This run uses the ASAP7 PDK with modified .lib files. The gates' delay, capacitance and power values were changed, so the results differ from those of the original ASAP7. The other PDK files (.lef, .gds, wire RC) are unchanged.

`src/rtl/skywater_lvlshift_pkg.sv`:
```
// Shared types and sizing helpers for the level-shifter bank.
package skywater_lvlshift_pkg;

    typedef enum logic [1:0] {
        ST_ISO      = 2'd0,
        ST_DEBOUNCE = 2'd1,
        ST_SETTLE   = 2'd2,
        ST_ACTIVE   = 2'd3
    } lvl_state_t;

    // Bits needed for a counter that must hold the value max_val itself.
    function automatic int cnt_width(input int max_val);
        return (max_val < 1) ? 1 : $clog2(max_val + 1);
    endfunction

    localparam int DEB_CYCLES_MAX = 255;
    localparam int DEB_CNT_W_MAX  = cnt_width(DEB_CYCLES_MAX);

endpackage

```
`src/rtl/skywater_lvlshift_sync.sv`:
```
// Multi-flop bit synchroniser with async reset and synchronous flush.
module skywater_lvlshift_sync
    import skywater_lvlshift_pkg::*;
#(
    parameter int SYNC_STAGES = 2
) (
    input  logic clk,
    input  logic rstb,
    input  logic clr,
    input  logic d,
    output logic q
);

    logic [SYNC_STAGES-1:0] ff;

    always_ff @(posedge clk or negedge rstb) begin
        if (!rstb) begin
            ff <= '0;
        end else if (clr) begin
            ff <= '0;
        end else begin
            ff <= {ff[SYNC_STAGES-2:0], d};
        end
    end

    assign q = ff[SYNC_STAGES-1];

endmodule

```
`src/rtl/skywater_lvlshift_bank.sv`:
```
// Bank of synchronised level-shift channels with supply-aware isolation FSM.
module skywater_lvlshift_bank
    import skywater_lvlshift_pkg::*;
#(
    parameter int                NUM_CH      = 8,
    parameter int                SYNC_STAGES = 2,
    parameter int                DEB_CYCLES  = 4,
    parameter logic [NUM_CH-1:0] CLAMP_VAL   = '0
) (
    input  logic              clk,
    input  logic              rstb,
    input  logic [NUM_CH-1:0] in,
    input  logic [NUM_CH-1:0] en,
    input  logic              vdd_in_ok,
    input  logic              iso_req,
    output logic [NUM_CH-1:0] out,
    output logic              iso_ack,
    output logic              ready
);

    localparam int DEB_W = cnt_width(DEB_CYCLES);
    localparam int SET_W = cnt_width(SYNC_STAGES);
    localparam logic [DEB_W-1:0] DEB_MAX  = DEB_W'(DEB_CYCLES);
    localparam logic [SET_W-1:0] SET_LAST = SET_W'(SYNC_STAGES - 1);

    lvl_state_t        state, state_nxt;
    logic              sup_ok;
    logic              data_clr;
    logic [NUM_CH-1:0] data_sync;
    logic [DEB_W-1:0]  deb_cnt, deb_cnt_nxt;
    logic [SET_W-1:0]  set_cnt, set_cnt_nxt;

    skywater_lvlshift_sync #(.SYNC_STAGES(SYNC_STAGES)) u_sup_sync (
        .clk  (clk),
        .rstb (rstb),
        .clr  (1'b0),
        .d    (vdd_in_ok),
        .q    (sup_ok)
    );

    // Data synchronisers are held empty while isolated so SETTLE starts clean.
    assign data_clr = (state == ST_ISO);

    for (genvar gi = 0; gi < NUM_CH; gi++) begin : g_ch
        skywater_lvlshift_sync #(.SYNC_STAGES(SYNC_STAGES)) u_data_sync (
            .clk  (clk),
            .rstb (rstb),
            .clr  (data_clr),
            .d    (in[gi]),
            .q    (data_sync[gi])
        );
    end

    always_comb begin
        state_nxt   = state;
        deb_cnt_nxt = '0;
        set_cnt_nxt = '0;
        // Loss of supply or an isolation request overrides every other move.
        if (state != ST_ISO && (!sup_ok || iso_req)) begin
            state_nxt = ST_ISO;
        end else begin
            case (state)
                ST_ISO: begin
                    if (sup_ok && !iso_req) state_nxt = ST_DEBOUNCE;
                end
                ST_DEBOUNCE: begin
                    deb_cnt_nxt = (deb_cnt < DEB_MAX) ? deb_cnt + 1'b1 : deb_cnt;
                    if (deb_cnt_nxt == DEB_MAX) state_nxt = ST_SETTLE;
                end
                ST_SETTLE: begin
                    set_cnt_nxt = set_cnt + 1'b1;
                    if (set_cnt == SET_LAST) state_nxt = ST_ACTIVE;
                end
                ST_ACTIVE: ;
                default: state_nxt = ST_ISO;
            endcase
        end
    end

    // Status and outputs follow the next state so isolation clamps on the same edge.
    always_ff @(posedge clk or negedge rstb) begin
        if (!rstb) begin
            state   <= ST_ISO;
            deb_cnt <= '0;
            set_cnt <= '0;
            iso_ack <= 1'b1;
            ready   <= 1'b0;
            out     <= CLAMP_VAL;
        end else begin
            state   <= state_nxt;
            deb_cnt <= deb_cnt_nxt;
            set_cnt <= set_cnt_nxt;
            iso_ack <= (state_nxt == ST_ISO);
            ready   <= (state_nxt == ST_ACTIVE);
            out     <= (state_nxt == ST_ACTIVE) ? ((data_sync & en) | (CLAMP_VAL & ~en))
                                                : CLAMP_VAL;
        end
    end

endmodule

```
`config.mk`:
```
export PLATFORM = asap7
export DESIGN_NAME = skywater_lvlshift_bank
export DESIGN_NICKNAME = d
export VERILOG_FILES = /design/src/rtl/skywater_lvlshift_pkg.sv /design/src/rtl/skywater_lvlshift_sync.sv /design/src/rtl/skywater_lvlshift_bank.sv
export SDC_FILE = /design/constraint.sdc
export NUM_CORES = 1
export LEC_CHECK = 0
export BC_NLDM_LIB_FILES = /design/modified/asap7sc7p5t_AO_RVT_FF_nldm_211120.lib /design/modified/asap7sc7p5t_INVBUF_RVT_FF_nldm_220122.lib /design/modified/asap7sc7p5t_OA_RVT_FF_nldm_211120.lib /design/modified/asap7sc7p5t_SIMPLE_RVT_FF_nldm_211120.lib /design/modified/asap7sc7p5t_SEQ_RVT_FF_nldm_220123.lib
export BUFFER_PORTS_ARGS = -buffer_cell BUFx2_ASAP7_75t_R
export CAP_MARGIN = 10
export CORE_ASPECT_RATIO = 1.75
export CORE_UTILIZATION = 30
export CORNER = BC
export CTS_CLUSTER_DIAMETER = 10
export CTS_CLUSTER_SIZE = 24
export DETAILED_ROUTE_END_ITERATION = 12
export SYNTH_ARGS = -nofsm -noshare
export SYNTH_HDL_FRONTEND = slang
export SYNTH_SLANG_ARGS = --single-unit
```
`constraint.sdc`:
```
# times in ps, capacitances in fF
create_clock -name clk -period 155 [get_ports clk]
set_input_delay 23.25 -clock clk [delete_from_list [all_inputs] [get_ports clk]]
set_output_delay 23.25 -clock clk [all_outputs]
set_load 3 [all_outputs]
```
`asap7_excerpts/config.mk`:
```
# Excerpt of asap7/config.mk
# The design's config.mk overrides what is set with ?=.
export DONT_USE_CELLS          = *x1p*_ASAP7* *xp*_ASAP7*
export DONT_USE_CELLS          += SDF* ICG*
export IO_PLACER_H             ?= M4
export IO_PLACER_V             ?= M5
export MIN_ROUTING_LAYER       ?= M2
export MIN_CLK_ROUTING_LAYER   ?= M4
export MAX_ROUTING_LAYER       ?= M7
```
`asap7_excerpts/tech.lef`:
```
# Excerpt of asap7/lef/asap7_tech_1x_201209.lef
LAYER M2
  TYPE ROUTING ;
  DIRECTION HORIZONTAL ;
  WIDTH 0.018 ;
  PITCH 0.045 0.036 ;
END M2
LAYER M3
  TYPE ROUTING ;
  DIRECTION VERTICAL ;
  PITCH 0.036 ;
  WIDTH 0.018 ;
END M3
LAYER M4
  TYPE ROUTING ;
  DIRECTION HORIZONTAL ;
  PITCH 0.048 ;
  WIDTH 0.024 ;
END M4
LAYER M5
  TYPE ROUTING ;
  DIRECTION VERTICAL ;
  PITCH 0.048 ;
  WIDTH 0.024 ;
END M5
LAYER M6
  TYPE ROUTING ;
  DIRECTION HORIZONTAL ;
  PITCH 0.064 ;
  WIDTH 0.032 ;
END M6
LAYER M7
  TYPE ROUTING ;
  DIRECTION VERTICAL ;
  PITCH 0.064 ;
  WIDTH 0.032 ;
  TYPE ROUTING ;
  DIRECTION VERTICAL ;
END M7
# Excerpt of asap7/lef/asap7sc7p5t_28_R_1x_220121a.lef
SITE asap7sc7p5t
  CLASS CORE ;
  SIZE 0.054 BY 0.270 ;
END asap7sc7p5t
```
`asap7_excerpts/setRC.tcl`:
```
# Excerpt of asap7/setRC.tcl
# kohm/um and fF/um, for estimates until the routed wires are extracted.
set_layer_rc -layer M2 -resistance 4.62311E-02 -capacitance 1.84542E-01
set_layer_rc -layer M3 -resistance 3.63251E-02 -capacitance 1.53955E-01
set_layer_rc -layer M4 -resistance 2.03083E-02 -capacitance 1.89434E-01
set_layer_rc -layer M5 -resistance 1.93005E-02 -capacitance 1.71593E-01
set_layer_rc -layer M6 -resistance 1.18619E-02 -capacitance 1.76146E-01
set_layer_rc -layer M7 -resistance 1.25311E-02 -capacitance 1.47030E-01
set_wire_rc -signal -resistance 3.23151E-02 -capacitance 1.73323E-01
set_wire_rc -clock -resistance 5.13971E-02 -capacitance 1.44549E-01
```
`asap7_excerpts/modified/cells.lib`:
```
/* Modified .lib (not the original ASAP7 values) */
/* An excerpt, not the whole library; the values are the modified ones that the flow read. Cells:
   for some kinds of gate, the type with the most total area after synthesis of run 1. It also
   covers part of the worst setup path after synthesis of run 1. Some of that path's arcs have their
   delay table, with only the index points near the path's slews and loads. Where several tables fit
   an arc's edges, the slowest sets its delay; tables that set no delay on this path are left out.
   The other tables are samples, cut to their first index points. All files have the units and
   conditions of the first. Other cells, attributes and tables are omitted. */
/* /design/modified/asap7sc7p5t_AO_RVT_FF_nldm_211120.lib (modified) */
library (asap7sc7p5t_AO_RVT_FF_nldm_211120) {
  delay_model : table_lookup;
  capacitive_load_unit (1,ff);
  leakage_power_unit : "1pW";
  time_unit : "1ps";
  voltage_unit : "1V";
  nom_voltage : 0.77;
  lu_table_template (delay_template_7x7_x1) {
    variable_1 : input_net_transition;
    variable_2 : total_output_net_capacitance;
  }
  cell (AO21x1_ASAP7_75t_R) {
    area : 0.08748;
    leakage_power () {
      value : 109.9;
    }
    pin (Y) {
      direction : output;
      function : "(A1 * A2) + (B)";
      max_capacitance : 46.08;
      timing () {
        related_pin : "A1";
        timing_sense : positive_unate;
        timing_type : combinational;
        cell_rise (delay_template_7x7_x1) {
          index_1 ("5, 10");
          index_2 ("0.72, 1.44, 2.88");
          values ( \
            "13.7822, 16.3247, 20.8787", \
            "14.7635, 17.3102, 21.8581" \
          );
        }
      }
    }
    pin (A1) {
      direction : input;
      capacitance : 0.78121;
    }
    pin (A2) {
      direction : input;
      capacitance : 0.799058;
    }
    pin (B) {
      direction : input;
      capacitance : 0.799423;
    }
  }
}
/* /design/modified/asap7sc7p5t_INVBUF_RVT_FF_nldm_220122.lib (modified) */
library (asap7sc7p5t_INVBUF_RVT_FF_nldm_211120) {
  lu_table_template (delay_template_7x7_x1) {
    variable_1 : input_net_transition;
    variable_2 : total_output_net_capacitance;
  }
  power_lut_template (power_template_7x7_x1) {
    variable_1 : input_transition_time;
    variable_2 : total_output_net_capacitance;
  }
  cell (BUFx6f_ASAP7_75t_R) {
    area : 0.1458;
    leakage_power () {
      value : 284.414;
    }
    pin (Y) {
      direction : output;
      function : "A";
      max_capacitance : 184.32;
      timing () {
        related_pin : "A";
        timing_sense : positive_unate;
        timing_type : combinational;
        cell_rise (delay_template_7x7_x1) {
          index_1 ("10, 20");
          index_2 ("2.88, 5.76, 11.52");
          values ( \
            "9.43885, 10.6895, 12.8444", \
            "11.3149, 12.5801, 14.7443" \
          );
        }
      }
    }
    pin (A) {
      direction : input;
      capacitance : 1.53313;
    }
  }
  cell (INVx1_ASAP7_75t_R) {
    area : 0.04374;
    leakage_power () {
      value : 46.6412;
    }
    pin (Y) {
      direction : output;
      function : "!A";
      max_capacitance : 46.08;
      internal_power () {
        related_pin : "A";
        rise_power (power_template_7x7_x1) {
          index_1 ("5, 10, 20");
          index_2 ("0.72, 1.44, 2.88");
          values ( \
            "0.0967907, 0.0996855, 0.102061", \
            "0.0931928, 0.094935, 0.0966983", \
            "0.0944496, 0.0951303, 0.0956982" \
          );
        }
      }
    }
    pin (A) {
      direction : input;
      capacitance : 0.779436;
    }
  }
  cell (INVx4_ASAP7_75t_R) {
    area : 0.08748;
    pin (Y) {
      direction : output;
      function : "!A";
      max_capacitance : 184.32;
      timing () {
        related_pin : "A";
        timing_sense : negative_unate;
        timing_type : combinational;
        cell_fall (delay_template_7x7_x1) {
          index_1 ("10, 20, 40");
          index_2 ("2.88, 5.76, 11.52");
          values ( \
            "4.36839, 6.02958, 8.69361", \
            "5.49018, 7.65717, 10.9955", \
            "6.86951, 9.79694, 14.2521" \
          );
        }
      }
    }
    pin (A) {
      direction : input;
      capacitance : 2.95636;
    }
  }
}
/* /design/modified/asap7sc7p5t_OA_RVT_FF_nldm_211120.lib (modified) */
library (asap7sc7p5t_OA_RVT_FF_nldm_211120) {
  lu_table_template (delay_template_7x7_x1) {
    variable_1 : input_net_transition;
    variable_2 : total_output_net_capacitance;
  }
  cell (OA211x2_ASAP7_75t_R) {
    area : 0.11664;
    leakage_power () {
      value : 127.449;
    }
    pin (Y) {
      direction : output;
      function : "(A1 * B * C) + (A2 * B * C)";
      max_capacitance : 92.16;
      timing () {
        related_pin : "C";
        timing_sense : positive_unate;
        timing_type : combinational;
        when : "(A1 * A2 * B)";
        cell_fall (delay_template_7x7_x1) {
          index_1 ("5, 10");
          index_2 ("2.88, 5.76, 11.52");
          values ( \
            "32.4519, 37.4355, 45.7875", \
            "34.1154, 39.1127, 47.4497" \
          );
        }
      }
    }
    pin (A1) {
      direction : input;
      capacitance : 0.546578;
    }
    pin (A2) {
      direction : input;
      capacitance : 0.576123;
    }
    pin (B) {
      direction : input;
      capacitance : 0.441387;
    }
    pin (C) {
      direction : input;
      capacitance : 0.451734;
    }
  }
}
/* /design/modified/asap7sc7p5t_SIMPLE_RVT_FF_nldm_211120.lib (modified) */
library (asap7sc7p5t_SIMPLE_RVT_FF_nldm_250407) {
  lu_table_template (delay_template_7x7) {
    variable_1 : input_net_transition;
    variable_2 : total_output_net_capacitance;
  }
  power_lut_template (power_template_7x7) {
    variable_1 : input_transition_time;
    variable_2 : total_output_net_capacitance;
  }
  cell (AND2x2_ASAP7_75t_R) {
    area : 0.08748;
    cell_leakage_power : 132.515;
    leakage_power () {
      value : 132.515;
    }
    pin (Y) {
      direction : output;
      function : "(A * B)";
      max_capacitance : 92.16;
      internal_power () {
        related_pin : "B";
        rise_power (power_template_7x7) {
          index_1 ("5, 10");
          index_2 ("1.44, 2.88, 5.76");
          values ( \
            "0.363809, 0.375958, 0.387651", \
            "0.358307, 0.368927, 0.381803" \
          );
        }
      }
    }
    pin (A) {
      direction : input;
      capacitance : 0.656011;
    }
    pin (B) {
      direction : input;
      capacitance : 0.669333;
    }
  }
  cell (AND3x2_ASAP7_75t_R) {
    area : 0.10206;
    pin (Y) {
      direction : output;
      function : "(A * B * C)";
      max_capacitance : 92.16;
      timing () {
        related_pin : "C";
        timing_sense : positive_unate;
        timing_type : combinational;
        cell_rise (delay_template_7x7) {
          index_1 ("10, 20, 40");
          index_2 ("1.44, 2.88");
          values ( \
            "17.6763, 20.0768", \
            "18.724, 21.1257", \
            "20.374, 22.8222" \
          );
        }
      }
    }
    pin (A) {
      direction : input;
      capacitance : 0.758786;
    }
    pin (B) {
      direction : input;
      capacitance : 0.710309;
    }
    pin (C) {
      direction : input;
      capacitance : 0.748801;
    }
  }
  cell (NAND2x1_ASAP7_75t_R) {
    area : 0.08748;
    cell_leakage_power : 66.4507;
    leakage_power () {
      value : 66.4507;
    }
    pin (Y) {
      direction : output;
      function : "(!A) + (!B)";
      max_capacitance : 46.08;
      timing () {
        related_pin : "A";
        timing_sense : negative_unate;
        timing_type : combinational;
        cell_rise (delay_template_7x7) {
          index_1 ("5, 10, 20");
          index_2 ("0.72, 1.44");
          values ( \
            "5.27336, 6.6349", \
            "6.38791, 7.75758", \
            "8.36012, 9.98981" \
          );
        }
      }
    }
    pin (A) {
      direction : input;
      capacitance : 1.46741;
    }
    pin (B) {
      direction : input;
      capacitance : 1.46955;
    }
  }
  cell (NOR2x1_ASAP7_75t_R) {
    area : 0.08748;
    cell_leakage_power : 41.7443;
    leakage_power () {
      value : 41.7443;
    }
    pin (Y) {
      direction : output;
      function : "(!A * !B)";
      max_capacitance : 46.08;
    }
    pin (A) {
      direction : input;
      capacitance : 1.19838;
    }
    pin (B) {
      direction : input;
      capacitance : 1.21461;
    }
  }
  cell (NOR3x2_ASAP7_75t_R) {
    area : 0.2916;
    pin (Y) {
      direction : output;
      function : "(!A * !B * !C)";
      max_capacitance : 92.16;
      timing () {
        related_pin : "C";
        timing_sense : negative_unate;
        timing_type : combinational;
        cell_rise (delay_template_7x7) {
          index_1 ("5, 10, 20, 40");
          index_2 ("5.76, 11.52, 23.04");
          values ( \
            "14.7083, 22.2932, 37.3623", \
            "15.8721, 23.4658, 38.5677", \
            "17.7816, 25.4074, 40.5138", \
            "20.4299, 28.6732, 43.9732" \
          );
        }
      }
    }
    pin (A) {
      direction : input;
      capacitance : 3.19052;
    }
    pin (B) {
      direction : input;
      capacitance : 3.11898;
    }
    pin (C) {
      direction : input;
      capacitance : 2.89507;
    }
  }
  cell (OR3x1_ASAP7_75t_R) {
    area : 0.08748;
    cell_leakage_power : 71.3506;
    leakage_power () {
      value : 71.3506;
    }
    pin (Y) {
      direction : output;
      function : "(A) + (B) + (C)";
      max_capacitance : 46.08;
      timing () {
        related_pin : "A";
        timing_sense : positive_unate;
        timing_type : combinational;
        cell_rise (delay_template_7x7) {
          index_1 ("5, 10, 20");
          index_2 ("0.72, 1.44, 2.88");
          values ( \
            "9.78582, 11.8248, 15.6465", \
            "11.1644, 13.2059, 17.0349", \
            "13.0473, 15.1183, 18.9997" \
          );
        }
      }
    }
    pin (A) {
      direction : input;
      capacitance : 0.849804;
    }
    pin (B) {
      direction : input;
      capacitance : 0.797143;
    }
    pin (C) {
      direction : input;
      capacitance : 0.840148;
    }
  }
  cell (TIEHIx1_ASAP7_75t_R) {
    area : 0.04374;
    cell_leakage_power : 0.735119;
    leakage_power () {
      value : 0.735119;
    }
    pin (H) {
      direction : output;
      function : "1";
    }
  }
  cell (XNOR2x2_ASAP7_75t_R) {
    area : 0.16038;
    cell_leakage_power : 129.667;
    leakage_power () {
      value : 129.667;
    }
    pin (Y) {
      direction : output;
      function : "(A * B) + (!A * !B)";
      max_capacitance : 92.16;
      timing () {
        related_pin : "A";
        timing_sense : non_unate;
        timing_type : combinational;
        cell_rise (delay_template_7x7) {
          index_1 ("5, 10");
          index_2 ("1.44, 2.88, 5.76");
          values ( \
            "15.9662, 17.7121, 20.8466", \
            "16.8558, 18.6059, 21.7373" \
          );
        }
      }
    }
    pin (A) {
      direction : input;
      capacitance : 1.01731;
    }
    pin (B) {
      direction : input;
      capacitance : 0.95348;
    }
  }
}
/* /design/modified/asap7sc7p5t_SEQ_RVT_FF_nldm_220123.lib (modified) */
library (asap7sc7p5t_SEQ_RVT_FF_nldm_220123) {
  lu_table_template (delay_template_7x7) {
    variable_1 : input_net_transition;
    variable_2 : total_output_net_capacitance;
  }
  power_lut_template (passive_power_template_7x1) {
    variable_1 : input_transition_time;
  }
  cell (DFFASRHQNx1_ASAP7_75t_R) {
    area : 0.37908;
    leakage_power () {
      value : 133.47;
    }
    pin (QN) {
      direction : output;
      function : "IQN";
      max_capacitance : 46.08;
      timing () {
        related_pin : "CLK";
        timing_sense : non_unate;
        timing_type : rising_edge;
        cell_rise (delay_template_7x7) {
          index_1 ("5, 10, 20");
          index_2 ("1.44, 2.88");
          values ( \
            "27.1188, 31.0246", \
            "28.1407, 32.0484", \
            "29.9552, 33.8625" \
          );
        }
      }
    }
    pin (CLK) {
      direction : input;
      capacitance : 0.467931;
      internal_power () {
        when : "(!D * !RESETN * !SETN * !QN)";
        rise_power (passive_power_template_7x1) {
          index_1 ("5, 10, 20");
          values ( \
            "0.244185, 0.240652, 0.23723" \
          );
        }
      }
    }
    pin (D) {
      direction : input;
      capacitance : 0.579789;
    }
    pin (RESETN) {
      direction : input;
      capacitance : 0.746705;
    }
    pin (SETN) {
      direction : input;
      capacitance : 1.08295;
    }
    ff (IQN,IQNN) {
      clear : "!SETN";
      clocked_on : "CLK";
      next_state : "!D";
      preset : "!RESETN";
    }
  }
}
```
Results with the modified .lib:
# Cells and area after synthesis of run 1, for the excerpt's cell types
[synth_cells_by_type] lib_cell="DFFASRHQNx1" count=35 area_um2=13.268
[synth_cells_by_type] lib_cell="INVx1" count=25 area_um2=1.094
[synth_cells_by_type] lib_cell="AND2x2" count=10 area_um2=0.875
[synth_cells_by_type] lib_cell="NOR2x1" count=10 area_um2=0.875
[synth_cells_by_type] lib_cell="AND3x2" count=8 area_um2=0.816
[synth_cells_by_type] lib_cell="NOR3x2" count=1 area_um2=0.292
[synth_cells_by_type] lib_cell="OA211x2" count=2 area_um2=0.233
[synth_cells_by_type] lib_cell="AO21x1" count=2 area_um2=0.175
[synth_cells_by_type] lib_cell="NAND2x1" count=2 area_um2=0.175
[synth_cells_by_type] lib_cell="XNOR2x2" count=1 area_um2=0.160
[synth_cells_by_type] lib_cell="BUFx6f" count=1 area_um2=0.146
[synth_cells_by_type] lib_cell="INVx4" count=1 area_um2=0.087
[synth_cells_by_type] lib_cell="OR3x1" count=1 area_um2=0.087
[synth_cells_by_type] lib_cell="TIEHIx1" count=1 area_um2=0.044
[synth_cells_by_type] lib_cell="types not in the excerpt (7)" count=9 area_um2=0.889
[synth_cells_by_type] lib_cell="all cells" count=109 area_um2=19.216

# Cell delays on the worst setup path before layout of run 1
# OpenSTA, ideal clock, no wires.
[synth_launch] path_kind="reg-to-reg" launch_clk_at_ps=0.0
[synth_arcs] lib_cell="DFFASRHQNx1" arc="CLK -> QN" edges="rise -> rise" input_slew_ps=0.0 output_load_fF=1.53 cell_delay_ps=26.3 out_arrival_ps=26.3
[synth_arcs] lib_cell="BUFx6f" arc="A -> Y" edges="rise -> rise" input_slew_ps=12.7 output_load_fF=10.57 cell_delay_ps=13.0 out_arrival_ps=39.4
[synth_arcs] lib_cell="INVx4" arc="A -> Y" edges="rise -> fall" input_slew_ps=10.4 output_load_fF=2.52 cell_delay_ps=4.2 out_arrival_ps=43.6
[synth_arcs] lib_cell="OA211x2" arc="C -> Y" edges="fall -> fall" input_slew_ps=4.6 output_load_fF=3.67 cell_delay_ps=33.7 out_arrival_ps=77.3
[synth_arcs] lib_cell="NOR3x2" arc="C -> Y" edges="fall -> rise" input_slew_ps=18.2 output_load_fF=6.57 cell_delay_ps=18.5 out_arrival_ps=95.8
[synth_arcs] lib_cell="AND3x2" arc="C -> Y" edges="rise -> rise" input_slew_ps=26.2 output_load_fF=0.58 cell_delay_ps=17.8 out_arrival_ps=113.6
[synth_path_end] arrival_ps=113.6 required_time_ps=145.2 slack_ps=31.6

Results with the modified .lib:
==> results of run 1 <==
power by group:
group          total, mW  switching, mW  internal (mW)  leakage, nW
sequential         0.155        0.00297          0.152         2.53
clock              0.212          0.113         0.0983        0.805
combinational     0.0401         0.0268         0.0132         6.99
worst max-delay path, delay by kind of cell, from the launching register on:
family / cells / cell delay (ps)
flops: 1 / 35
buf+inv: 1 / 6
compound gates: 1 / 35
simple gates: 2 / 38
state kept, by name, summed over array words and instances (netlist names):
register / flops
state: 2
out: 8
u_sup_sync.ff: 2
set_cnt: 2
iso_ack: 1
deb_cnt: 3
g_ch.u_data_sync.ff: 16
ready: 1
cell families after synthesis:
group | count (synthesis) | share of synthesized area, %
xor+xnor | 2 | 1.67
other cells | 1 | 0.228
simple gates | 36 | 18.2
compound gates | 6 | 3.26
buf+inv | 29 | 7.59
flops | 35 | 69.0
placed cells by master, fill, tap and decap left out:
cell type	netlist	layout
TIEHIx1	1	35
OA21x2	1	1
INVx3	0	1
AOI21x1	1	1
XNOR2x2	1	1
INVx1	25	25
NOR2x1	10	10
AND2x2	10	10
INVx4	1	1
OA211x2	2	2
AO21x1	2	2
BUFx3	0	2
NOR3x2	1	1
NAND2x1	2	2
OR3x1	1	1
DFFASRHQNx1	35	35
AND4x1	2	2
AND3x2	8	8
INVx2	1	1
XOR2x2	1	1
BUFx12	0	2
BUFx2	1	42
AND3x1	2	2
final timing paths:
path / to / cells past startpoint
max: out[4]$_DFF_PN0_ / 4
min: out[4]$_DFF_PN0_ / 2
max reg2reg: out[4]$_DFF_PN0_ / 4
min reg2reg: u_sup_sync.ff[1]$_DFF_PN0_ / 1
max in group asynchronous: iso_ack$_DFF_PN1_ / 1
min in group asynchronous: out[4]$_DFF_PN0_ / 1
cell usage after synthesis, types with 2 or more instances:
| library cell | number |
|---|---|
| AO21x1 | 2 |
| NAND2x1 | 2 |
| INVx1 | 25 |
| DFFASRHQNx1 | 35 |
| AND2x2 | 10 |
| AND4x1 | 2 |
| OA211x2 | 2 |
| AND3x1 | 2 |
| NOR2x1 | 10 |
| AND3x2 | 8 |
layer usage:
| metal | global-route usage, % | routed length (um) | vias up | share of wire [%] |
|---|---|---|---|---|
| M7 | 0 | 0 | - | 0 |
| M5 | 2.05 | 11 | 0 | 4.5 |
| M3 | 5.27 | 110 | 41 | 45 |
| M1 | - | - | 440 | - |
| M4 | 2.09 | 26 | 13 | 11 |
| M2 | 6.85 | 94 | 536 | 39 |
| M6 | 0 | 0 | 0 | 0 |
layout make-up:
type | instances | share of cell area (%)
Tap cell | 76 | 8.37
Multi-Input combinational cell | 44 | 16.8
Tie cell | 35 | 5.78
Clock inverter | 1 | 0.275
Sequential cell | 35 | 50.1
Inverter | 27 | 4.68
Timing Repair Buffer | 39 | 10.8
Clock buffer | 7 | 3.14
what timing repair did:
| item | in CTS | in global routing |
|---|---|---|
| hold buffers | 1 | 7 |
| setup buffers | 0 | 0 |
| hold endpoints to repair | 1 | 7 |
metrics by stage:
step                hold WS (ps)  std cells  total power [mW]  setup WS (ps)  util [%]
floorplan                   5.97        143             0.179           31.6         -
global placement            20.8        248             0.196           34.6      40.6
detailed placement          21.1        248             0.196           33.3      40.6
CTS                         1.41        257             0.408           30.6      42.2
global route            0.000323        264             0.426           27.6      43.1
finish                      2.53        264             0.407           31.2      43.1
==> metrics.md, run 1 <==
| Metric | Value |
|---|---|
| Status | complete, no violations |
| Share of post-route cells with drive strength above 1 | 38.8% |
| RSZ-0062 raised after global routing | no |
| Area growth syn-to-layout | 37.8% |
| Number of global-route vias before repair | 944 |
| Multi-input gate area | 4.45 sq um |
| Clock sink total | 35 |
| Critical Path AT | 143 ps |
| Slowest stage cell, crit path | DFFASRHQNx1 |
| Hold WC Path Type | primary input to register |
| Via Count | 1030 |
| CP max FO | 9 |
| Max_cap viols | 0 |
| Max IR drop VDD | 3500 uV |
| Starting Density | 31.2% |
| DR WL/cell | 0.917 um |
| PwrDens | 15400 nW/um^2 |
| Area leader, netlist | DFFASRHQNx1 |
| CTS Buf Count | 5 |
| Post-CTS sizing | 0 |
| Post-DP Area | 25.0 sq um |
| Post-synthesis sequential area ratio | 69.0% |
| Diode count | 0 |
| Register-to-register setup slack | 31 ps |
| Initial drt markers | 25 |
| FF+latch area | 13.3 sq um |
| Synth area leaders | DFFASRHQNx1 (69%), INVx1 (5.7%), AND2x2 (4.6%), NOR2x1 (4.6%), AND3x2 (4.2%) |
| Core area | 61.5 sq um |
| Overflow after GRT | 0 |
| Most used DFF post-synth | DFFASRHQNx1 |
| Setup crit end kind | register |
| TNS Setup | 0 ps |
| Slew margin rel. | 76.4% |
| Post-Synthesis Cells | 109 |
| Hold Startpoint | en[4] |
| Post-synthesis register bit count | 35 |
| Fmax achieved | 8.08 GHz |
| Final hold vios | 0 |
| Via-to-Cell Ratio | 3.90 |
| Gr usage total | 3.22% |
| Crit-path max cell delay | 35 ps |
| IO Port Bufs | 29 |
| Row cnt | 38 |
| Final Net Count | 207 |
| Syn_area_per_cell | 0.176 sq um |
| Max H-tree Level | 2 |
| Final ANT Viol Nets | 0 |
| First-pass GRT wire length | 408 um |
| Filler cell count | 306 |
| Crit. Startpoint | state[1]$_DFF_PN0_ |
| Synth top area share | 69.0% |
| P_leak | 10.3 nW |
| Asr flop ratio synth | 100% |
| Critical path class | register to register |
| Worst Max-Slew Pin Slew | 75.6 ps |
| Gpl congestion | 0.476 |
| Worst r2r src | state[1]$_DFF_PN0_ |
| Slew Limit Fails | 0 |
| Largest net degree at the start of global routing | 36 |
| Die Span Y | 12.6 um |
| # setup viols final | 0 |
| Post-Synthesis Cell Area | 19.2 sq um |
| Min cycle time layout | 124 ps |
| CTS tree | built |
| Yosys cell types | 21 |
| Warnings, synthesis | 1 |
| Fin Clk Skew | 2.53 ps |
| Pre-antenna DRT Iters | 2 |
| Clock Path Buffers | 2 |
| Worst-Skew Late Latency | 28 ps |
| Post-route DRC | 0 |
| Chip width | 8.05 um |
| Ports | 30 |
| Post-DP HPWL | 180 um |
| Crit path required time | 174 ps |
| Worst path cell trace | INVx4, OA211x2, NOR3x2, AND3x2 |
| CTS root buffer | BUFx2 |
| Final instance area | 26.5 sq um |
| Clock Pin Slew Worst Setup and Hold Paths | 18 ps |
| Share of the clock period used by the worst path | 79.8% |
| DIE AREA | 101 sq um |
| Startpoint types | register |
| DRT Wirelength | 242 um |
Power figures use the tool's default switching activity.
==> run 2: changes to the inputs <==
- clock period: 155 -> 100 ps (I/O delays scaled with it)
Results with the modified .lib:
==> run 2 against run 1 <==
The flow now finishes with violations (negative setup slack). Worst setup slack worse by 55 ps. Utilization rose by 3.7 points. Clock skew up 0.17 ps. Final cell count grew 10%. Sequential cell count stayed put. Clock power is 36% higher. Final area up 8.5%. First-iteration DRC count down 72%. Total power increased by 49%. Register-to-register slack worse by 55 ps. Largest cell class unchanged. Largest power group unchanged. Highest routed layer unchanged.
==> metrics.md, run 2 (synthesis results as in run 1) <==
| Metric | Value |
|---|---|
| CTS tree | built |
| Buf+Inv Stages, Crit Path | 1 |
| Clock Pin Slew Worst Setup and Hold Paths | 17 ps |
| # setup viols final | 13 |
| CTS Buf Count | 5 |
| Hold WC Path Type | primary input to async pin |
| Clock Path Buffers | 2 |
| Worst-Skew Late Latency | 28 ps |
| Ports | 30 |
| Top reg by flops | g_ch.u_data_sync.ff |
| Area growth syn-to-layout | 49.5% |
| PnR Total Power | 0.608 mW |
| Gpl congestion | 0.474 |
| Util after Layout | 46.7% |
| Initial drt markers | 7 |
| Crit-path max cell delay | 36 ps |
| DRT Wirelength | 271 um |
| Core area | 61.5 sq um |
| Pre-antenna DRT Iters | 4 |
| Die Span Y | 12.6 um |
| Worst Max-Slew Pin Slew | 45.3 ps |
| Share of post-route cells with drive strength above 1 | 47.0% |
| Min cycle time layout | 124 ps |
| Number of global-route vias before repair | 1102 |
| Post-DP HPWL | 191 um |
| Most common cell after layout, fill and taps aside | BUFx2 |
| M3 wire len | 138 um |
| Final Net Count | 234 |
| Clock sink total | 35 |
| CP max FO | 4 |
| Delay-heaviest family, CP | simple AND/OR/NAND/NOR gates |
| Max IR drop VDD | 5870 uV |
| Worst Setup Slack, final | -24.0 ps |
| Startpoint types | register |
| Top Registers | g_ch.u_data_sync.ff x16, out x8, deb_cnt x3 |
| Overflow after GRT | 0 |
| Slew Limit Fails | 0 |
| Critical Path AT | 142 ps |
| Final instance area | 28.7 sq um |
| Most frequent cells in the layout | BUFx2 (54), DFFASRHQNx1 (35), TIEHIx1 (35), INVx1 (25), BUFx3 (16) |
| Max FFs per register | 16 |
| Row cnt | 38 |
| Worst path cell trace | INVx4, OA211x2, NOR3x1, AND3x2 |
| Post-route DRC | 0 |
| Final hold vios | 0 |
| Slowest stage cell, crit path | OA211x2 |
| Fin Clk Skew | 2.70 ps |
| Share of the clock period used by the worst path | 124% |
| IO Port Bufs | 29 |
| DIE AREA | 101 sq um |
| M2 wire length | 92 um |
| Pre-CTS setup slack | -18.6 ps |
| Filler cell count | 303 |
| Slew margin rel. | 85.8% |
| Max H-tree Level | 2 |
| Critical path class | register to register |
| TNS Setup | -212 ps |
| First-pass GRT wire length | 456 um |
| Max_cap viols | 0 |
| Post-DP Area | 25.7 sq um |
| Fmax achieved | 8.06 GHz |
| P_leak | 12.7 nW |
| Gr usage total | 3.57% |
| Final ANT Viol Nets | 0 |
| CTS root buffer | BUFx2 |
| Chip width | 8.05 um |
| Via-to-Cell Ratio | 3.96 |
| Failing checks | negative setup slack |
| Status | finished with violations |
| PwrDens | 21200 nW/um^2 |
| Starting Density | 31.2% |
| Via Count | 1151 |
| DR WL/cell | 0.931 um |
| Crit path required time | 118 ps |
| Diode count | 0 |
| RSZ-0062 raised after global routing | yes |
| Setup crit end kind | register |
| M4 Wirelength | 27 um |
| Largest net degree at the start of global routing | 29 |
## run 2: cell type report
cell class	instances	area (sq um)	share of cell area, %
well taps	76	2.22	7.71
multi-input cells	45	4.74	16.5
clock buffers	7	0.714	2.49
inverters	27	1.24	4.31
repair buffers	65	4.97	17.3
clock inverters	1	0.0583	0.203
tie cells	35	1.53	5.33
flip-flops and latches	35	13.3	46.2
## run 2: what timing repair did
| action | CTS | global route |
|---|---|---|
| hold buffers | 20 | 0 |
| gates resized for setup | 0 | 3 |
| cloned | 0 | 1 |
| pin swaps | 3 | 5 |
| hold endpoints to repair | 24 | 0 |
| endpoints found under the setup margin | 11 | 13 |
| setup buffers | 2 | 4 |
## run 2: final timing paths
check	startpoint	end	slack (ps)	cells past startpoint
worst min-delay path	rstb	out[2]$_DFF_PN0_	3	3
worst max register to register	state[1]$_DFF_PN0_	out[7]$_DFF_PN0_	-24	4
max in group asynchronous	rstb	set_cnt[1]$_DFF_PN0_	77	3
min in group clk	vdd_in_ok	u_sup_sync.ff[0]$_DFF_PN0_	3	3
worst max-delay path	state[1]$_DFF_PN0_	out[7]$_DFF_PN0_	-24	4
worst min register to register	u_sup_sync.ff[0]$_DFF_PN0_	u_sup_sync.ff[1]$_DFF_PN0_	21	1
## run 2: worst min-delay path: stages
cell   delay, ps
BUFx2          7
BUFx2          9
BUFx2         14
## run 2: per-layer routing
layer  part of all wire [%]  track usage [%]  vias up
M2                       34             6.26      595
M6                        0                0        0
M1                        -                -      496
M4                       10             2.17       12
M3                       51             7.20       48
M7                        0                0        -
M5                      4.4             2.05        0
## run 2: where the power goes
| part | leakage, nW | switching, mW | internal [mW] | total (mW) |
|---|---|---|---|---|
| combinational | 9.52 | 0.0472 | 0.0312 | 0.0784 |
| sequential | 2.53 | 0.00458 | 0.236 | 0.241 |
| clock | 0.639 | 0.165 | 0.123 | 0.289 |
## run 2: metrics by stage
step                hold slack, ps  cells
floorplan                    -2.28    143
global placement              16.5    256
detailed placement            16.4    256
CTS                           1.97    286
global route                 0.984    291
finish                        2.68    291
==> run 3: changes to the inputs <==
- CTS_CLUSTER_SIZE: 24 -> not set
- RECOVER_POWER: not set -> 50
Results with the modified .lib:
==> run 3 against run 2 <==
The flow still finishes with violations (negative setup slack). Final cell count unchanged. Worst setup slack did not move. Sequential share of layout area hardly changed. Combinational power barely moved. Die area unchanged. Maximum frequency did not move. Critical path depth did not move. Largest cell class unchanged. Largest power group unchanged. Global-route usage is the same. Register-to-register slack barely moved.
==> metrics.md, run 3 (synthesis results as in run 1) <==
| Metric | Value |
|---|---|
| IO Port Bufs | 29 |
| Max H-tree Level | 2 |
| Critical Path AT | 142 ps |
| Crit path required time | 118 ps |
| PwrDens | 21200 nW/um^2 |
| Setup crit end kind | register |
| Worst Setup Slack, final | -24.0 ps |
| FF+latch area | 13.3 sq um |
| Crit. Startpoint | state[1]$_DFF_PN0_ |
| Filler cell count | 304 |
| Clock Pin Slew Worst Setup and Hold Paths | 17 ps |
| Most frequent cells in the layout | BUFx2 (55), DFFASRHQNx1 (35), TIEHIx1 (35), INVx1 (25), BUFx3 (15) |
| Worst-Skew Late Latency | 28 ps |
| Failing checks | negative setup slack |
| Switching Fraction | 35.7% |
| DR WL/cell | 0.931 um |
| Register-to-register setup slack | -24 ps |
| Via-to-Cell Ratio | 3.96 |
| Inst Count DP | 256 |
| Row cnt | 38 |
| Clock share of power | 47.5% |
| # setup viols final | 13 |
| Final Net Count | 234 |
| Logic pwr share | 12.9% |
| Gpl congestion | 0.474 |
| Gr usage total | 3.57% |
| Sequential power share | 39.6% |
| CTS Buf Count | 5 |
| Starting Density | 31.2% |
| Pre-CTS setup slack | -18.6 ps |
| Top reg by flops | g_ch.u_data_sync.ff |
| Worst r2r dst | out[7]$_DFF_PN0_ |
| Startpoint types | register |
| Cell internal pwr | 0.390 mW |
| Clock Path Buffers | 2 |
| Net Sw Power | 0.217 mW |
| Worst r2r src | state[1]$_DFF_PN0_ |
| PnR Total Power | 0.608 mW |
| First-pass GRT wire length | 456 um |
| Ports | 30 |
| Overflow after GRT | 0 |
| Max FFs per register | 16 |
| Max IR drop VDD | 5860 uV |
| DIE AREA | 101 sq um |
| Status | finished with violations |
| Final ANT Viol Nets | 0 |
| Largest net degree at the start of global routing | 29 |
| Delay-heaviest family, CP | simple AND/OR/NAND/NOR gates |
| Fmax achieved | 8.06 GHz |
| CP max FO | 4 |
| Core area | 61.5 sq um |
| TNS Setup | -212 ps |
| Min Hold Slack | 2.50 ps |
| Worst Max-Slew Pin Slew | 62.4 ps |
| Diode count | 0 |
| Post-route DRC | 0 |
| Critical path class | register to register |
| Via Count | 1151 |
| Worst path cell trace | INVx4, OA211x2, NOR3x1, AND3x2 |
| Final hold vios | 0 |
| Slowest stage cell, crit path | OA211x2 |
| Share of the clock period used by the worst path | 124% |
| Multi-input gate area | 4.74 sq um |
| Area growth syn-to-layout | 49.5% |
| Min cycle time layout | 124 ps |
| Initial drt markers | 7 |
| Hold WC Path Type | primary input to async pin |
| CTS tree | built |
| CTS root buffer | BUFx2 |
| Max_cap viols | 0 |
| Top Registers | g_ch.u_data_sync.ff x16, out x8, deb_cnt x3 |
| P_leak | 12.7 nW |
| Most common cell after layout, fill and taps aside | BUFx2 |
| Number of global-route vias before repair | 1102 |
| Slew margin rel. | 80.5% |
| Fin Clk Skew | 2.70 ps |
| DRT Wirelength | 271 um |
| Die Span Y | 12.6 um |
| RSZ-0062 raised after global routing | yes |
| Worst r2r path cells | 4 |
| Post-route insts no fill | 291 |
| Crit-path max cell delay | 36 ps |
| Slew Limit Fails | 0 |
| Buf+Inv Stages, Crit Path | 1 |
| Chip width | 8.05 um |
| Pre-antenna DRT Iters | 4 |
| Post-DP HPWL | 191 um |
| Share of post-route cells with drive strength above 1 | 47.0% |
| Clock sink total | 35 |
==> run 3: worst reg2reg max path, stage by stage (launching register included) <==
cell,delay [ps]
DFFASRHQNx1,36
INVx4,5
OA211x2,36
NOR3x1,19
AND3x2,18
==> run 3: routing by layer <==
layer | wire length, um | up-vias | global-route usage [%] | part of all wire [%]
M1 | - | 496 | - | -
M2 | 92 | 595 | 6.26 | 34
M3 | 139 | 48 | 7.20 | 51
M4 | 27 | 12 | 2.17 | 10
M5 | 12 | 0 | 2.05 | 4.4
M6 | 0 | 0 | 0 | 0
M7 | 0 | - | 0 | 0
==> run 3: layout make-up <==
| type | instances | share of cell area, % |
|---|---|---|
| clock buffer | 7 | 2.49 |
| clock inverter | 1 | 0.203 |
| inverter | 27 | 4.31 |
| multi-input combinational | 45 | 16.5 |
| sequential | 35 | 46.2 |
| tap | 76 | 7.72 |
| tie | 35 | 5.33 |
| timing repair buffer | 65 | 17.3 |
==> run 3: power groups by stage <==
| stage | logic, mW | registers, mW | clock network [mW] |
|---|---|---|---|
| 2_1_floorplan | 0.0309 | 0.247 | 0 |
| 3_3_place_gp | 0.0600 | 0.247 | 0 |
| 3_5_place_dp | 0.0601 | 0.247 | 0 |
| 4_1_cts | 0.0750 | 0.241 | 0.297 |
| 5_1_grt | 0.0832 | 0.241 | 0.311 |
| 6_report | 0.0781 | 0.241 | 0.289 |
==> run 3: repair_timing <==
action,4_1_cts,5_1_grt
hold buffers,20,0
endpoints found under the setup margin,11,13
pin swaps,3,5
cloned,0,1
resized for setup,0,3
hold endpoints to repair,24,0
setup buffers,2,4
==> run 3: worst max-delay path by stage <==
| stage | endpoint | slack [ps] | depth (start not counted) |
|---|---|---|---|
| 2_1_floorplan | out[0]$_DFF_PN0_ | -21 | 5 |
| 6_report | out[7]$_DFF_PN0_ | -24 | 4 |
| 3_5_place_dp | out[6]$_DFF_PN0_ | -19 | 4 |
| 5_1_grt | out[7]$_DFF_PN0_ | -25 | 4 |
| 3_3_place_gp | out[0]$_DFF_PN0_ | -17 | 4 |
| 4_1_cts | out[6]$_DFF_PN0_ | -22 | 4 |
==> run 3: stage by stage <==
step | utilization (%) | area [sq um]
final | 46.7 | 28.7
after global routing | 46.7 | 28.7
after CTS | 45.7 | 28.1
after detailed placement | 41.8 | 25.7
after global placement | 41.8 | 25.7
after floorplan | - | 20.7
